## src/rtl/count_monitor_if.sv

```systemverilog
// count_monitor_if
// Groups the sample stream and the monitor results of count_monitor.
//   in_cnt    : observed 4-bit count value
//   in_vld    : in_cnt is meaningful on this edge
//   locked    : monitor is tracking the sequence
//   err_pulse : one-cycle pulse per mismatch while locked
//   err_cnt   : saturating count of mismatches while locked
//   wrap_cnt  : saturating count of correct 15->0 wraps while locked
//   state     : current tracking state (HUNT=0, SYNC=1, LOCKED=2), for observation
// Handshake: there is no back-pressure. A sample is taken on every rising edge
// where in_vld=1; the results of that sample are visible one clock later.
interface count_monitor_if;
    logic [3:0] in_cnt;
    logic       in_vld;
    logic       locked;
    logic       err_pulse;
    logic [7:0] err_cnt;
    logic [7:0] wrap_cnt;
    logic [1:0] state;

    modport master (
        output in_cnt, in_vld,
        input  locked, err_pulse, err_cnt, wrap_cnt, state
    );

    modport slave (
        input  in_cnt, in_vld,
        output locked, err_pulse, err_cnt, wrap_cnt, state
    );
endinterface

```

## src/rtl/count_monitor.sv

```systemverilog
// count_monitor
// Watches the output of a free-running 4-bit up-counter and reports whether it
// is counting correctly. After LOCK_N consecutive correct increments the
// monitor locks; while locked every mismatch is pulsed and counted, correct
// 15->0 wraps are counted, and LOSE_N consecutive mismatches drop back to SYNC.
// Every valid sample becomes the new reference, so the monitor follows a
// counter that has jumped to a new value.
// Ports:
//   clk : clock, rising edge
//   rst : asynchronous active-high reset
//   bus : count_monitor_if.slave (in_cnt/in_vld in, results and state out)
module count_monitor #(
    parameter int LOCK_N = 4,
    parameter int LOSE_N = 2
) (
    input  logic            clk,
    input  logic            rst,
    count_monitor_if.slave  bus
);

    typedef enum logic [1:0] {
        HUNT   = 2'd0,
        SYNC   = 2'd1,
        LOCKED = 2'd2
    } state_t;

    localparam logic [3:0] LOCK_V = 4'(LOCK_N);
    localparam logic [3:0] LOSE_V = 4'(LOSE_N);

    state_t     state;
    logic [3:0] prev;
    logic [3:0] good_run;
    logic [3:0] miss_run;
    logic       locked;
    logic       err_pulse;
    logic [7:0] err_cnt;
    logic [7:0] wrap_cnt;

    logic [3:0] exp_val;
    logic [3:0] good_nxt;
    logic [3:0] miss_nxt;
    logic       match;
    logic       wrap;

    // 4-bit addition wraps naturally, so 15 is followed by 0.
    assign exp_val  = prev + 4'd1;
    assign match    = (bus.in_cnt == exp_val);
    assign wrap     = (prev == 4'd15) && (bus.in_cnt == 4'd0);
    assign good_nxt = good_run + 4'd1;
    assign miss_nxt = miss_run + 4'd1;

    always_ff @(posedge clk or posedge rst) begin
        if (rst) begin
            state     <= HUNT;
            prev      <= 4'd0;
            good_run  <= 4'd0;
            miss_run  <= 4'd0;
            locked    <= 1'b0;
            err_pulse <= 1'b0;
            err_cnt   <= 8'd0;
            wrap_cnt  <= 8'd0;
        end else begin
            err_pulse <= 1'b0;
            if (bus.in_vld) begin
                // Every sample becomes the new reference, mismatches included.
                prev <= bus.in_cnt;
                case (state)
                    HUNT: begin
                        good_run <= 4'd0;
                        state    <= SYNC;
                    end
                    SYNC: begin
                        if (match) begin
                            good_run <= good_nxt;
                            if (good_nxt == LOCK_V) begin
                                state    <= LOCKED;
                                locked   <= 1'b1;
                                miss_run <= 4'd0;
                            end
                        end else begin
                            good_run <= 4'd0;
                        end
                    end
                    LOCKED: begin
                        if (match) begin
                            miss_run <= 4'd0;
                            if (wrap && (wrap_cnt != 8'hFF)) begin
                                wrap_cnt <= wrap_cnt + 8'd1;
                            end
                        end else begin
                            // The mismatch that drops lock is still reported.
                            err_pulse <= 1'b1;
                            if (err_cnt != 8'hFF) begin
                                err_cnt <= err_cnt + 8'd1;
                            end
                            if (miss_nxt == LOSE_V) begin
                                state    <= SYNC;
                                locked   <= 1'b0;
                                good_run <= 4'd0;
                                miss_run <= 4'd0;
                            end else begin
                                miss_run <= miss_nxt;
                            end
                        end
                    end
                    default: begin
                        state  <= HUNT;
                        locked <= 1'b0;
                    end
                endcase
            end
        end
    end

    assign bus.locked    = locked;
    assign bus.err_pulse = err_pulse;
    assign bus.err_cnt   = err_cnt;
    assign bus.wrap_cnt  = wrap_cnt;
    assign bus.state     = state;

endmodule

```

## src/flat_wrapper.sv

```systemverilog
// flat-port wrapper written by rule: the top's interface ports become plain ports
module count_monitor_flat 
#(
    parameter int LOCK_N = 4,
    parameter int LOSE_N = 2
)
  (clk, rst, bus_in_cnt, bus_in_vld, bus_locked, bus_err_pulse, bus_err_cnt, bus_wrap_cnt, bus_state);
  count_monitor_if bus_i ();
  input  logic clk;
  input  logic rst;
  input wire logic [$bits(bus_i.in_cnt)-1:0] bus_in_cnt;
  input wire logic [$bits(bus_i.in_vld)-1:0] bus_in_vld;
  output wire logic [$bits(bus_i.locked)-1:0] bus_locked;
  output wire logic [$bits(bus_i.err_pulse)-1:0] bus_err_pulse;
  output wire logic [$bits(bus_i.err_cnt)-1:0] bus_err_cnt;
  output wire logic [$bits(bus_i.wrap_cnt)-1:0] bus_wrap_cnt;
  output wire logic [$bits(bus_i.state)-1:0] bus_state;
  assign bus_i.in_cnt = bus_in_cnt;
  assign bus_i.in_vld = bus_in_vld;
  assign bus_locked = bus_i.locked;
  assign bus_err_pulse = bus_i.err_pulse;
  assign bus_err_cnt = bus_i.err_cnt;
  assign bus_wrap_cnt = bus_i.wrap_cnt;
  assign bus_state = bus_i.state;
  count_monitor #(.LOCK_N(LOCK_N), .LOSE_N(LOSE_N)) u_core (.clk(clk), .rst(rst), .bus(bus_i));
endmodule
```

## config.mk

```make
export PLATFORM = asap7
export DESIGN_NAME = count_monitor_flat
export DESIGN_NICKNAME = d
export VERILOG_FILES = /design/src/rtl/count_monitor_if.sv /design/src/rtl/count_monitor.sv /design/src/flat_wrapper.sv
export SDC_FILE = /design/constraint.sdc
export NUM_CORES = 1
export LEC_CHECK = 0
export BUFFER_PORTS_ARGS = -buffer_cell BUFx2_ASAP7_75t_R
export CORE_MARGIN = 2.5
export CORE_UTILIZATION = 58
export CORNER = WC
export DETAILED_ROUTE_END_ITERATION = 8
export PLACE_DENSITY = 0.92
export SYNTH_ARGS = -nofsm -noshare
export SYNTH_HDL_FRONTEND = slang
export SYNTH_SLANG_ARGS = --single-unit
```

## constraint.sdc

```tcl
# times in ps, capacitances in fF
create_clock -name clk -period 620 [get_ports clk]
set_input_delay 124 -clock clk [delete_from_list [all_inputs] [get_ports clk]]
set_output_delay 124 -clock clk [all_outputs]
set_load 2 [all_outputs]
```

After elaboration in Yosys (flattened, before gate mapping)
Cells that the tools add are included.
{"block": "word_totals", "register_bits": 32, "latch_bits": 0, "mem_bits_rw": 0, "rom_bits": 0, "inputBits": 7, "output_inout_bits": 20, "elab_cells": 61, "mem_count": 0}
{"block": "op_classes", "addsub": 5, "n_mul": 0, "n_div": 0, "magnitude_cmp": 0, "eq_ne": 12, "shifts": 0, "muxes": 22, "bitwise_logic": 2, "reduce_logical": 12}
{"op": "$mux 4", "n": 7}
{"op": "$add 8x1->8 const B", "n": 2}
{"op": "$ne 8x8->1 const B", "n": 2}
{"op": "$reduce_and 4->1", "n": 4}
{"op": "$add 4x1->4 const B", "n": 3}
{"op": "$pmux 4 s3", "n": 1}
{"op": "$mux 2", "n": 4}
{"op": "$pmux 4 s2", "n": 1}
{"op": "$mux 1", "n": 7}
{"op": "$ne 2x1->1 const B", "n": 3}
{"op": "$pmux 2 s3", "n": 1}
{"op": "$reduce_and 6->1", "n": 1}
{"op": "$reduce_and 5->1", "n": 1}
{"op": "$eq 4x2->1 const B", "n": 1}
{"op": "$eq 4x3->1 const B", "n": 1}
{"op": "$eq 4x4->1", "n": 1}
{"op": "$eq 4x4->1 const B", "n": 1}
{"op": "$logic_not 4->1", "n": 1}
{"op": "$pmux 1 s3", "n": 1}
{"op": "$reduce_bool 3->1", "n": 1}
{"op": "$eq 2x1->1 const B", "n": 1}
{"op": "$eq 2x2->1 const B", "n": 1}
{"op": "$logic_and 1x1->1", "n": 2}
{"op": "$logic_not 2->1", "n": 1}
{"op": "other kinds (3)", "n": 4}

Longest topological paths before layout
Gate-level depths: netlist of the first run.
{"block": "depth", "depth_word": 5, "ltp_mapped": 7, "depth_no_buf": 6}

Least setup slack after synthesis of the first run
OpenSTA, ideal clock, no wires.
{"block": "synth_timing", "kind": "register to register", "startpoint": "register u_core.prev[1]", "endpoint": "register u_core.miss_run[3]", "setup_ps": 34.6, "arrival_ps": 413.8, "required_time_ps": 585.4, "setup_slack_ps": 171.6, "path_stages_with_launch": 8, "n_path_buf": 1, "period_less_slack_ps": 448.4, "cell_sequence": "DFFASRHQNx1 > XOR2x1 > AND4x1 > OR3x2 > NAND2x2 > BUFx6f > AND4x1 > AO211x2"}
{"block": "synth_via", "elab_chain_cells": 4, "elab_cells_between_ends": 6, "classes_between": "add/sub (1); eq/ne (2); mux (2); reduce/logical (1)"}
{"element": "start: declaration", "line": "count_monitor.sv:31", "rtl": "logic [3:0] prev;"}
{"element": "start signal: assignment", "line": "count_monitor.sv:66", "rtl": "prev <= bus.in_cnt;"}
{"element": "$add 4x1->4 *", "line": "count_monitor.sv:46", "rtl": "assign exp_val = prev + 4'd1;"}
{"element": "$eq 4x4->1 *", "line": "count_monitor.sv:47", "rtl": "assign match = (bus.in_cnt == exp_val);"}
{"element": "$ne 2x1->1 (no line) / $mux 4 (equally long branches)"}
{"element": "$reduce_and 4->1 (no line) / $pmux 4 s2 (equally long branches)"}
{"element": "end signal: assignment", "line": "count_monitor.sv:102", "rtl": "miss_run <= miss_nxt;"}
{"element": "end: declaration", "line": "count_monitor.sv:33", "rtl": "logic [3:0] miss_run;"}
Every way passes the cells marked *; elsewhere a longest branch is shown, timed or not.
A chain may end at the register's enable or synchronous reset.

Worst setup path after layout of the first run
Same ends and word-level chain as after synthesis.

==> metrics.txt, run 1 <==
RSZ-0062 raised after global routing false; WP data required 670 ps; Cell Pwr Density 2390 mW/mm^2; CTS Buffer Depth 2; n_diodes 0; Cell Area, Synth 27.3 sq um; top cells by area, synth DFFASRHQNx1, INVx1, XNOR2x1; Primary FF master, synth DFFASRHQNx1; die height 11.9 um; core area 44.1 sq um; flops & latches, synth 32; die span in x 11.9 um; WHS Endpoint u_core.prev[3]$_DFFE_PP0P_; run status finished, final reports clean; Seq. cell area 12.1 sq um; fillers 216; total gr overflow 0; critical path endpoint category register; post-synth top area cell DFFASRHQNx1; vias in the first global route 1,720; leading cell type by number of instances after synthesis INVx1; cts bufs inserted 5; r2r setup slk 153 ps; largest net degree at the start of global routing 33; WL/cell 1.63 um; Clock Sinks 32; Skew-Pair Late Insertion Delay 76 ps; Min-Delay Path Depth 2; Max Fclk 2.14 GHz; clock slew at reported path FFs 46 ps; unique cell type count in the Yosys netlist 40; # hold bufs at CTS 0; DR vias 1,927; register area share after synthesis 44.4%; CTS root buf BUFx2; Syn Inst Count 191; post-route minimum period 467 ps; critical path launch point type register; Avg Cell Area, Syn 0.143 sq um; R2R cell count 6; Lkg Pwr 331 nW; RePlAce Congestion 0.504; Die ar. 141 sq um; Initial DRC Count 56; Initial Util 61.9%; row count 24; Worst-Margin Slew 215 ps; Hold Fails Final Rpt 0; hold path start bus_in_cnt[3]; Max Slew Vio Count 0; H-tree depth 2; nets@finish 257; max_cap viols 0; drt first pass iters 3; Hold Path Class input pin to register; reg2reg start u_core.prev[1]$_DFFE_PP0P_; Final period util 75.3%; area fraction of the dominant cell type after synthesis 44.4%; Port Buffer Count 26; Slew headroom 32.7%; ANT nets after route 0; share of cells above drive strength 1 26.4%; detailed placer's ending HPWL 380 um; synth warn 1; postcts setup bufs 0; clock skew 7.07 ps; final setup vio count 0; worst-path maximum fanout 17; kind of critical path register to register; synthesis-to-finish area growth 17.8%; Synth async-reset ratio 100%; total negative slack 0 ps; overall power 76.9 uW; Hold Slack 81.3 ps; crit path DAT 517 ps; reg-to-reg endpoint u_core.miss_run[3]$_DFFE_PP0P_; # IOs 27; total track usage 4.53%; post_cts resized 0; Total Wirelength 485 um; DRC 0; Final Core Density 72.9%; CTS tree done; first-pass GRT wire length 816 um; Post-synth top cells INVx1, DFFASRHQNx1, OR3x1; VDD IR max 0.806 mV; via/cell ratio 6.47; area of the multi-input gates 13.0 sq um
[cells by family after synthesis]
family / after synthesis / synth area share, %
AND/OR/NAND/NOR: 71 / 25.5
buffers and inverters: 42 / 7.64
flip-flops: 32 / 44.4
AO/OA/AOI/OAI: 30 / 13.0
XOR/XNOR: 14 / 8.76
adder cells (fa/ha/maj): 1 / 0.481
other: 1 / 0.160
[routing by layer]
metal,part of all wire (%),GRT usage (%),wire (um)
M5,4.9,1.83,24
M6,0,0,0
M2,32,8.98,155
M4,13,2.81,65
M7,0,0,0
M3,49,8.63,240
[final cells by class]
cell class	count	area share [%]
multi-input combinational	116	40.5
timing repair buffer	26	5.90
tap	48	4.35
tie	32	4.35
sequential	32	37.7
clock buffer	7	2.00
inverter	37	5.12
[worst max-delay path: stages, from the launching register on]
cell	delay (ps)
DFFASRHQNx1	132
XOR2x1	55
AND4x1	32
OR3x2	68
NAND2x2	57
AND4x1	61
AO211x2	36
[power by group]
part / internal [mW] / switching [mW] / total (mW) / leakage [nW]
sequential: 0.0333 / 0.00210 / 0.0354 / 69.5
clock: 0.0129 / 0.0154 / 0.0284 / 9.90
combinational: 0.00534 / 0.00754 / 0.0131 / 252
total: 0.0515 / 0.0251 / 0.0769 / 331
[per-stage QoR]
stage	cell area, sq um	cells	worst slack (ps)
4_1_cts	32.1	298	153
2_1_floorplan	28.6	222	172
3_5_place_dp	31.5	291	132
6_report	32.1	298	153
5_1_grt	32.1	298	141
3_3_place_gp	31.5	291	136
[worst max path at each step]
| stage | startpoint | to | slack (ps) |
|---|---|---|---|
| 3_5_place_dp | bus_in_cnt[1] | u_core.bus.wrap_cnt[2]$_DFFE_PP0P_ | 132 |
| 2_1_floorplan | u_core.prev[1]$_DFFE_PP0P_ | u_core.miss_run[3]$_DFFE_PP0P_ | 172 |
| 3_3_place_gp | bus_in_cnt[1] | u_core.miss_run[3]$_DFFE_PP0P_ | 136 |
| 6_report | u_core.prev[1]$_DFFE_PP0P_ | u_core.miss_run[3]$_DFFE_PP0P_ | 153 |
| 4_1_cts | u_core.prev[1]$_DFFE_PP0P_ | u_core.miss_run[3]$_DFFE_PP0P_ | 153 |
| 5_1_grt | u_core.prev[1]$_DFFE_PP0P_ | u_core.miss_run[3]$_DFFE_PP0P_ | 141 |
[placed cells by master, fill, tap and decap left out, drive strengths merged, types with 8 or more instances in the layout]
cell type / n
AO21: 9
NOR2: 9
AND4: 10
TIEHI: 32
INV: 37
OR4: 8
XNOR2: 12
BUF: 33
OR3: 14
NAND2: 10
DFFASRHQN: 32
[registers in the layout (all words and copies together) (netlist names)]
register              cells
u_core.bus.err_cnt        8
u_core.bus.err_pulse      1
u_core.bus.locked         1
u_core.bus.state          2
u_core.bus.wrap_cnt       8
u_core.good_run           4
u_core.miss_run           4
u_core.prev               4
Power figures use the tool's default switching activity.
==> inputs of run 2 (changes only) <==
--- a/config.mk
+++ b/config.mk
@@ -5,9 +5,10 @@
 export SDC_FILE = /design/constraint.sdc
 export NUM_CORES = 1
 export LEC_CHECK = 0
+export ABC_AREA = 1
 export BUFFER_PORTS_ARGS = -buffer_cell BUFx2_ASAP7_75t_R
 export CORE_MARGIN = 2.5
-export CORE_UTILIZATION = 58
+export CORE_UTILIZATION = 59
 export CORNER = WC
 export DETAILED_ROUTE_END_ITERATION = 8
 export PLACE_DENSITY = 0.92
==> constraint.sdc (replaced) <==
# times in ps, capacitances in fF
create_clock -name clk -period 450 [get_ports clk]
set_input_delay 90 -clock clk [delete_from_list [all_inputs] [get_ports clk]]
set_output_delay 90 -clock clk [all_outputs]
set_load 2 [all_outputs]
==> run 2 against run 1 <==
The run now ends with setup timing unresolved. Sequential share of layout area down 8.0 points. Global-route usage up 0.23 points. Flip-flop and latch count unchanged. Critical path depth up 4. Synthesized area up 22%. Count of clock-buffer cells in the layout unchanged. Maximum frequency down 0.57%. Clock power up 36%. Design area up 27%. Critical endpoint is now u_core.miss_run[2]$_DFFE_PP0P_.
==> metrics.txt, run 2 <==
Initial Util 61.1% (-0.85 points); DR vias 2,268 (+18%); register area share after synthesis 36.6% (-7.9 points); failing checks setup timing; H-tree depth 2 (unchanged); top cells by area, synth DFFASRHQNx1, NAND2x1, XOR2x2; leading cell type by number of instances after synthesis NAND2x1; Primary FF master, synth DFFASRHQNx1; commonest non-fill, non-tap cell in the layout BUFx2; via/cell ratio 5.80 (-10%); Hold Path Class input pin to register; unique cell type count in the Yosys netlist 30 (-25%); Clock Sinks 32 (unchanged); area fraction of the dominant cell type after synthesis 36.6% (-7.9 points); Slew headroom 34.0% (+1.3 points); synth warn 1 (unchanged); synthesis-to-finish area growth 22.9%; Seq. cell area 12.1 sq um (unchanged); hold path start bus_in_cnt[2]; critical path launch point type register; post-synth top area cell DFFASRHQNx1; DRC 0 (unchanged); WP data required 495 ps (-175 ps); n_diodes 0 (unchanged); cts bufs inserted 5 (unchanged); Post-synth top cells NAND2x1, INVx1, DFFASRHQNx1, NOR2x1, OAI21x1; Syn Inst Count 255 (+34%); clock skew 7.66 ps (+0.585 ps); Die ar. 156 sq um (+11%); area of the multi-input gates 19.0 sq um (+46%); Initial DRC Count 55 (-1.8%); VDD IR max 1.80 mV (+120%); die span in x 12.5 um (+5.4%); fillers 247 (+14%); vias in the first global route 2,140 (+24%); final worst slack -19.6 ps (-173 ps); flops & latches, synth 32 (unchanged); Avg Cell Area, Syn 0.130 sq um (-9.0%); main combinational cell family by area after synthesis simple AND/OR/NAND/NOR gates; reg-to-reg endpoint u_core.miss_run[2]$_DFFE_PP0P_; Cell Area, Synth 33.2 sq um (+22%); die height 12.5 um (+5.4%); R2R cell count 10 (+4); simple-gate share of the synthesized area 27.8% (+2.3 points); first-pass GRT wire length 972 um (+19%); Total Wirelength 584 um (+20%); drt first pass iters 3 (unchanged); Max Slew Vio Count 0 (unchanged); Lkg Pwr 411 nW (+24%); kind of critical path register to register; Hold Fails Final Rpt 0 (unchanged); Final period util 104% (+29 points); clock slew at reported path FFs 40 ps (-5 ps); worst-path maximum fanout 5 (-12); Synth async-reset ratio 100% (unchanged); Max Fclk 2.13 GHz (-0.57%); total track usage 4.76% (+0.23 points); # hold bufs at CTS 0 (unchanged); RSZ-0062 raised after global routing true; detailed placer's ending HPWL 459 um (+21%); max_cap viols 0 (unchanged); Worst-Margin Slew 211 ps (-4.01 ps); complex-gate fraction of the synthesized area 17.0% (+4.0 points); r2r setup slk -20 ps (-173 ps); critical path endpoint category register; nets@finish 344 (+34%); WL/cell 1.49 um (-8.2%); ANT nets after route 0 (unchanged); Cell Pwr Density 6500 mW/mm^2 (+170%); Skew-Pair Late Insertion Delay 75 ps (about the same); crit path DAT 515 ps (-2 ps); Largest regs u_core.bus.err_cnt x8, u_core.bus.wrap_cnt x8; largest net degree at the start of global routing 33 (unchanged); WHS Endpoint u_core.prev[2]$_DFFE_PP0P_; post-route minimum period 470 ps (+2.66 ps); CTS Buffer Depth 2 (unchanged); final setup vio count 26 (+26); post-synthesis xor/xnor area fraction 9.71% (+0.95 points); adder-cell share of the synthesized area 0% (-0.48 points); CTS tree done; CTS root buf BUFx2; core area 54.3 sq um (+23%); Port Buffer Count 26 (unchanged); share of cells above drive strength 1 32.3% (+5.9 points); Min-Delay Path Depth 2 (unchanged); total gr overflow 0 (unchanged); RePlAce Congestion 0.545 (+8.1%); most frequent cells in the layout BUFx2, INVx1, NAND2x1; total negative slack -293 ps (-293 ps); reg2reg start u_core.prev[0]$_DFFE_PP0P_; # IOs 27 (unchanged); row count 27 (+13%); Place WS -21.4 ps (-153 ps); run status complete, but fails checks; Final Core Density 75.0% (+2.1 points)
-- run 2: cell count changes in the layout (fill, tap and decap cells not counted), sizes merged, moves of 16 or more --
cell | before | now
NAND2 | 10 | 48
NOR2 | 9 | 26
OAI21 | 4 | 20
BUF | 33 | 57
XOR2 | 2 | 19
-- run 2: logic make-up (layout without fill, tap and decap cells) --
kind of cell    Yosys count  in the layout
buf+inv                  53            104
other cells               1             32
compound gates           53             53
flops                    32             32
xor+xnor                 20             20
simple gates             96             96
-- run 2: cell type report --
cell class	count	share of cell area, %
flip-flops and latches	32	29.8
well taps	54	3.86
clock buffers	7	1.57
repair buffers	50	9.55
tie cells	32	3.43
inverters	47	5.26
multi-input cells	169	46.6
-- run 2: worst max path at each step --
stage / from / slack (ps) / cells past startpoint / to
6_report: u_core.prev[0]$_DFFE_PP0P_ / -20 / 10 / u_core.miss_run[2]$_DFFE_PP0P_
5_1_grt: u_core.prev[0]$_DFFE_PP0P_ / -36 / 10 / u_core.bus.state[1]$_DFFE_PP0P_
4_1_cts: u_core.prev[0]$_DFFE_PP0P_ / -17 / 10 / u_core.miss_run[2]$_DFFE_PP0P_
3_5_place_dp: u_core.prev[1]$_DFFE_PP0P_ / -21 / 10 / u_core.bus.wrap_cnt[3]$_DFFE_PP0P_
3_3_place_gp: u_core.prev[0]$_DFFE_PP0P_ / -18 / 9 / u_core.good_run[1]$_DFFE_PP0P_
2_1_floorplan: u_core.prev[0]$_DFFE_PP0P_ / -25 / 10 / u_core.bus.err_cnt[6]$_DFFE_PP0P_
-- run 2: worst max-delay path, stage by stage, from the launching register on --
cell and delay [ps]:
DFFASRHQNx1 118, NOR2x2 49, NAND2x2 42, NOR2x2 27, OAI21x1 22, NAND2x1 23, NAND2x2 32, OAI21x1 43
NAND2x2 45, NAND2x1 23, OAI21x1 14
-- run 2: metal layers --
layer / global-route usage (%) / wire length (um) / vias up
M2: 10.4 / 215 / 1244
M1: - / - / 911
M3: 9.37 / 294 / 97
M5: 1.36 / 19 / 0
M4: 1.95 / 56 / 16
M7: 0 / 0 / -
M6: 0 / 0 / 0
-- run 2: timing repair --
| item | CTS | global route |
|---|---|---|
| pin swaps | 23 | 20 |
| resized for setup | 13 | 6 |
| setup endpoints to repair | 26 | 27 |
| setup buffers | 1 | 3 |
-- run 2: per-stage QoR --
| stage | total power, mW | instance area [sq um] | hold WS [ps] | cells |
|---|---|---|---|---|
| after floorplan | 0.191 | 34.5 | 81.1 | 286 |
| after global routing | 0.277 | 40.8 | 46.4 | 391 |
| final | 0.265 | 40.8 | 52.1 | 391 |
| after CTS | 0.266 | 40.2 | 48.3 | 388 |
| after detailed placement | 0.220 | 38.8 | 84.9 | 380 |
| after global placement | 0.218 | 38.8 | 84.2 | 380 |
-- run 2: power breakdown --
| group | leakage (nW) | internal [mW] | total, mW | switching [mW] |
|---|---|---|---|---|
| Combinational | 332 | 0.0617 | 0.145 | 0.0833 |
| Clock | 9.90 | 0.0178 | 0.0387 | 0.0208 |
| Sequential | 69.5 | 0.0702 | 0.0810 | 0.0107 |
| Total | 411 | 0.150 | 0.265 | 0.115 |
==> inputs of run 3 (changes only) <==
--- a/config.mk
+++ b/config.mk
@@ -8,10 +8,10 @@
 export ABC_AREA = 1
 export BUFFER_PORTS_ARGS = -buffer_cell BUFx2_ASAP7_75t_R
 export CORE_MARGIN = 2.5
-export CORE_UTILIZATION = 59
+export CORE_UTILIZATION = 54
 export CORNER = WC
 export DETAILED_ROUTE_END_ITERATION = 8
-export PLACE_DENSITY = 0.92
+export PLACE_DENSITY = 0.9
 export SYNTH_ARGS = -nofsm -noshare
 export SYNTH_HDL_FRONTEND = slang
 export SYNTH_SLANG_ARGS = --single-unit
==> constraint.sdc (replaced) <==
# times in ps, capacitances in fF
create_clock -name clk -period 410 [get_ports clk]
set_input_delay 82 -clock clk [delete_from_list [all_inputs] [get_ports clk]]
set_output_delay 82 -clock clk [all_outputs]
set_load 2 [all_outputs]
==> run 3 against run 2 <==
The run still ends with setup timing unresolved. Die area up 5.5%. Critical path type unchanged. Cell count is 5.9% higher. Count of clock-buffer cells in the layout stayed put. Highest routed layer unchanged. Combinational power rose by 12%. Total power increased by 11%. Critical endpoint is now u_core.bus.wrap_cnt[0]$_DFFE_PP0P_. Wire length increased by 7.9%. Non-clock buffer count increased by 21.
==> metrics.txt, run 3 (synthesis gave the netlist of run 2 again) <==
Largest stage delay, worst path 118 ps (about the same); Port Buffer Count 26 (unchanged); worst-path maximum fanout 6 (+1); Slew headroom 31.9% (-2.1 points); cts bufs inserted 5 (unchanged); Lkg Pwr 447 nW (+8.7%); total gr overflow 0 (unchanged); Clock Sinks 32 (unchanged); VDD IR max 1.82 mV (+1.2%); via/cell ratio 5.82 (+0.27%); largest net degree at the start of global routing 33 (unchanged); Cell Pwr Density 6980 mW/mm^2 (+7.3%); nets@finish 365 (+6.1%); post-route minimum period 483 ps (+13.0 ps); Initial DRC Count 53 (-3.6%); DRC 0 (unchanged); most frequent cells in the layout BUFx2, INVx1, NAND2x1; failing checks setup timing; critical path launch point type register; Hold Fails Final Rpt 0 (unchanged); crit path DAT 531 ps (+17 ps); RSZ-0062 raised after global routing true; commonest non-fill, non-tap cell in the layout BUFx2; WL/cell 1.52 um (+1.9%); total track usage 4.88% (+0.12 points); M4 Usage GRT 1.67% (-0.29 points); DR vias 2,408 (+6.2%); Hold Slack 44.4 ps (-7.64 ps); Final period util 118% (+13 points); share of cells above drive strength 1 34.9% (+2.6 points); run status complete, but fails checks; drt first pass iters 3 (unchanged); die height 12.8 um (+2.7%); r2r setup slk -73 ps (-53 ps); CP cell instances BUFx3 -> BUFx2 -> NAND2x1 -> AOI21x1 -> NOR2x1 -> AOI21x1 -> NAND2x2 -> NOR2x2 -> AND2x4 -> XOR2x2; H-tree depth 2 (unchanged); Max Fclk 2.07 GHz (-2.7%); Place WS -69.6 ps (-48.1 ps); critical path endpoint category register; core area 58.8 sq um (+8.2%); ANT nets after route 0 (unchanged); CP delay by family, top simple AND/OR/NAND/NOR gates; GR peak layer M2; synthesis-to-finish area growth 27.2%; WP data required 458 ps (-36 ps); die span in x 12.8 um (+2.7%); n_diodes 0 (unchanged); CP most frequent cell AOI21x1; # IOs 27 (unchanged); Worst-Margin Slew 218 ps (+6.71 ps); WP buf/inv 2 (+2); vias in the first global route 2,331 (+8.9%); Skew-Pair Late Insertion Delay 75 ps (about the same); Initial Util 56.4% (-4.6 points); Worst path slowest cell DFFASRHQNx1; Hold Path Class input pin to register; clock slew at reported path FFs 44 ps (+4 ps); CTS tree done; RePlAce Congestion 0.544 (-0.11%); CTS root buf BUFx2; Max Slew Vio Count 0 (unchanged); final worst slack -72.6 ps (-53.0 ps); fillers 268 (+8.5%); first-pass GRT wire length 1080 um (+11%); row count 28 (+3.7%); Largest regs u_core.bus.err_cnt x8, u_core.bus.wrap_cnt x8; routing usage on M2 10.4% (+0.037 points); CTS Buffer Depth 2 (unchanged); clock skew 6.36 ps (-1.30 ps); final setup vio count 28 (+7.7%); max_cap viols 0 (unchanged); # hold bufs at CTS 0 (unchanged); Die ar. 165 sq um (+5.5%); detailed placer's ending HPWL 493 um (+7.5%); routing usage on M3 10.2% (+0.80 points); kind of critical path register to register; Total Wirelength 630 um (+7.9%)
==> run 3: stage by stage <==
step           instances  TNS (ps)  area [sq um]  power, mW  utilization, %
2_1_floorplan        286     -1466          34.5      0.209               -
3_3_place_gp         402     -1447          40.4      0.248            68.8
3_5_place_dp         402     -1634          40.4      0.250            68.8
4_1_cts              413     -1635          42.0      0.295            71.5
5_1_grt              414     -2125          42.2      0.307            71.8
6_report             414     -1745          42.2      0.294            71.8
==> run 3: cell type report <==
cell class              instances  area [sq um]  share of cell area (%)
tie cells                      32          1.40                    3.32
clock buffers                   7         0.642                    1.52
multi-input cells             169          18.6                    44.1
flip-flops and latches         32          12.1                    28.7
repair buffers                 71          5.66                    13.4
inverters                      47          2.14                    5.08
well taps                      56          1.63                    3.87
==> run 3: what timing repair did <==
| action | CTS | global route |
|---|---|---|
| setup buffers | 4 | 1 |
| setup endpoints to repair | 28 | 28 |
| pin swaps | 11 | 12 |
| gates resized for setup | 13 | 3 |
==> run 3: final timing paths <==
path | cells after the start | start | end
setup reg to reg | 10 | u_core.prev[1]$_DFFE_PP0P_ | u_core.bus.wrap_cnt[0]$_DFFE_PP0P_
hold / removal | 2 | bus_in_cnt[3] | u_core.prev[3]$_DFFE_PP0P_
min in group asynchronous | 2 | rst | u_core.bus.err_cnt[7]$_DFFE_PP0P_
hold reg to reg | 1 | u_core.bus.wrap_cnt[2]$_DFFE_PP0P_ | u_core.bus.wrap_cnt[2]$_DFFE_PP0P_
max in group asynchronous | 2 | rst | u_core.prev[3]$_DFFE_PP0P_
setup / recovery | 10 | u_core.prev[1]$_DFFE_PP0P_ | u_core.bus.wrap_cnt[0]$_DFFE_PP0P_
==> run 3: worst register-to-register path, stage delays in order (launching register included) <==
cell         delay, ps
DFFASRHQNx1        118
BUFx3               49
BUFx2               37
NAND2x1             23
AOI21x1             21
NOR2x1              21
AOI21x1             22
NAND2x2             34
NOR2x2              31
AND2x4              49
XOR2x2              51
==> run 3: power by group <==
part / switching, mW / internal [mW] / leakage [nW] / total [mW]
Combinational: 0.0892 / 0.0724 / 367 / 0.162
Clock: 0.0234 / 0.0195 / 9.90 / 0.0430
Sequential: 0.0123 / 0.0770 / 69.5 / 0.0894
==> run 3: metal layers <==
layer,up-vias,wire (um)
M5,0,20
M7,-,0
M3,127,326
M6,0,0
M2,1310,230
M1,953,-
M4,18,53
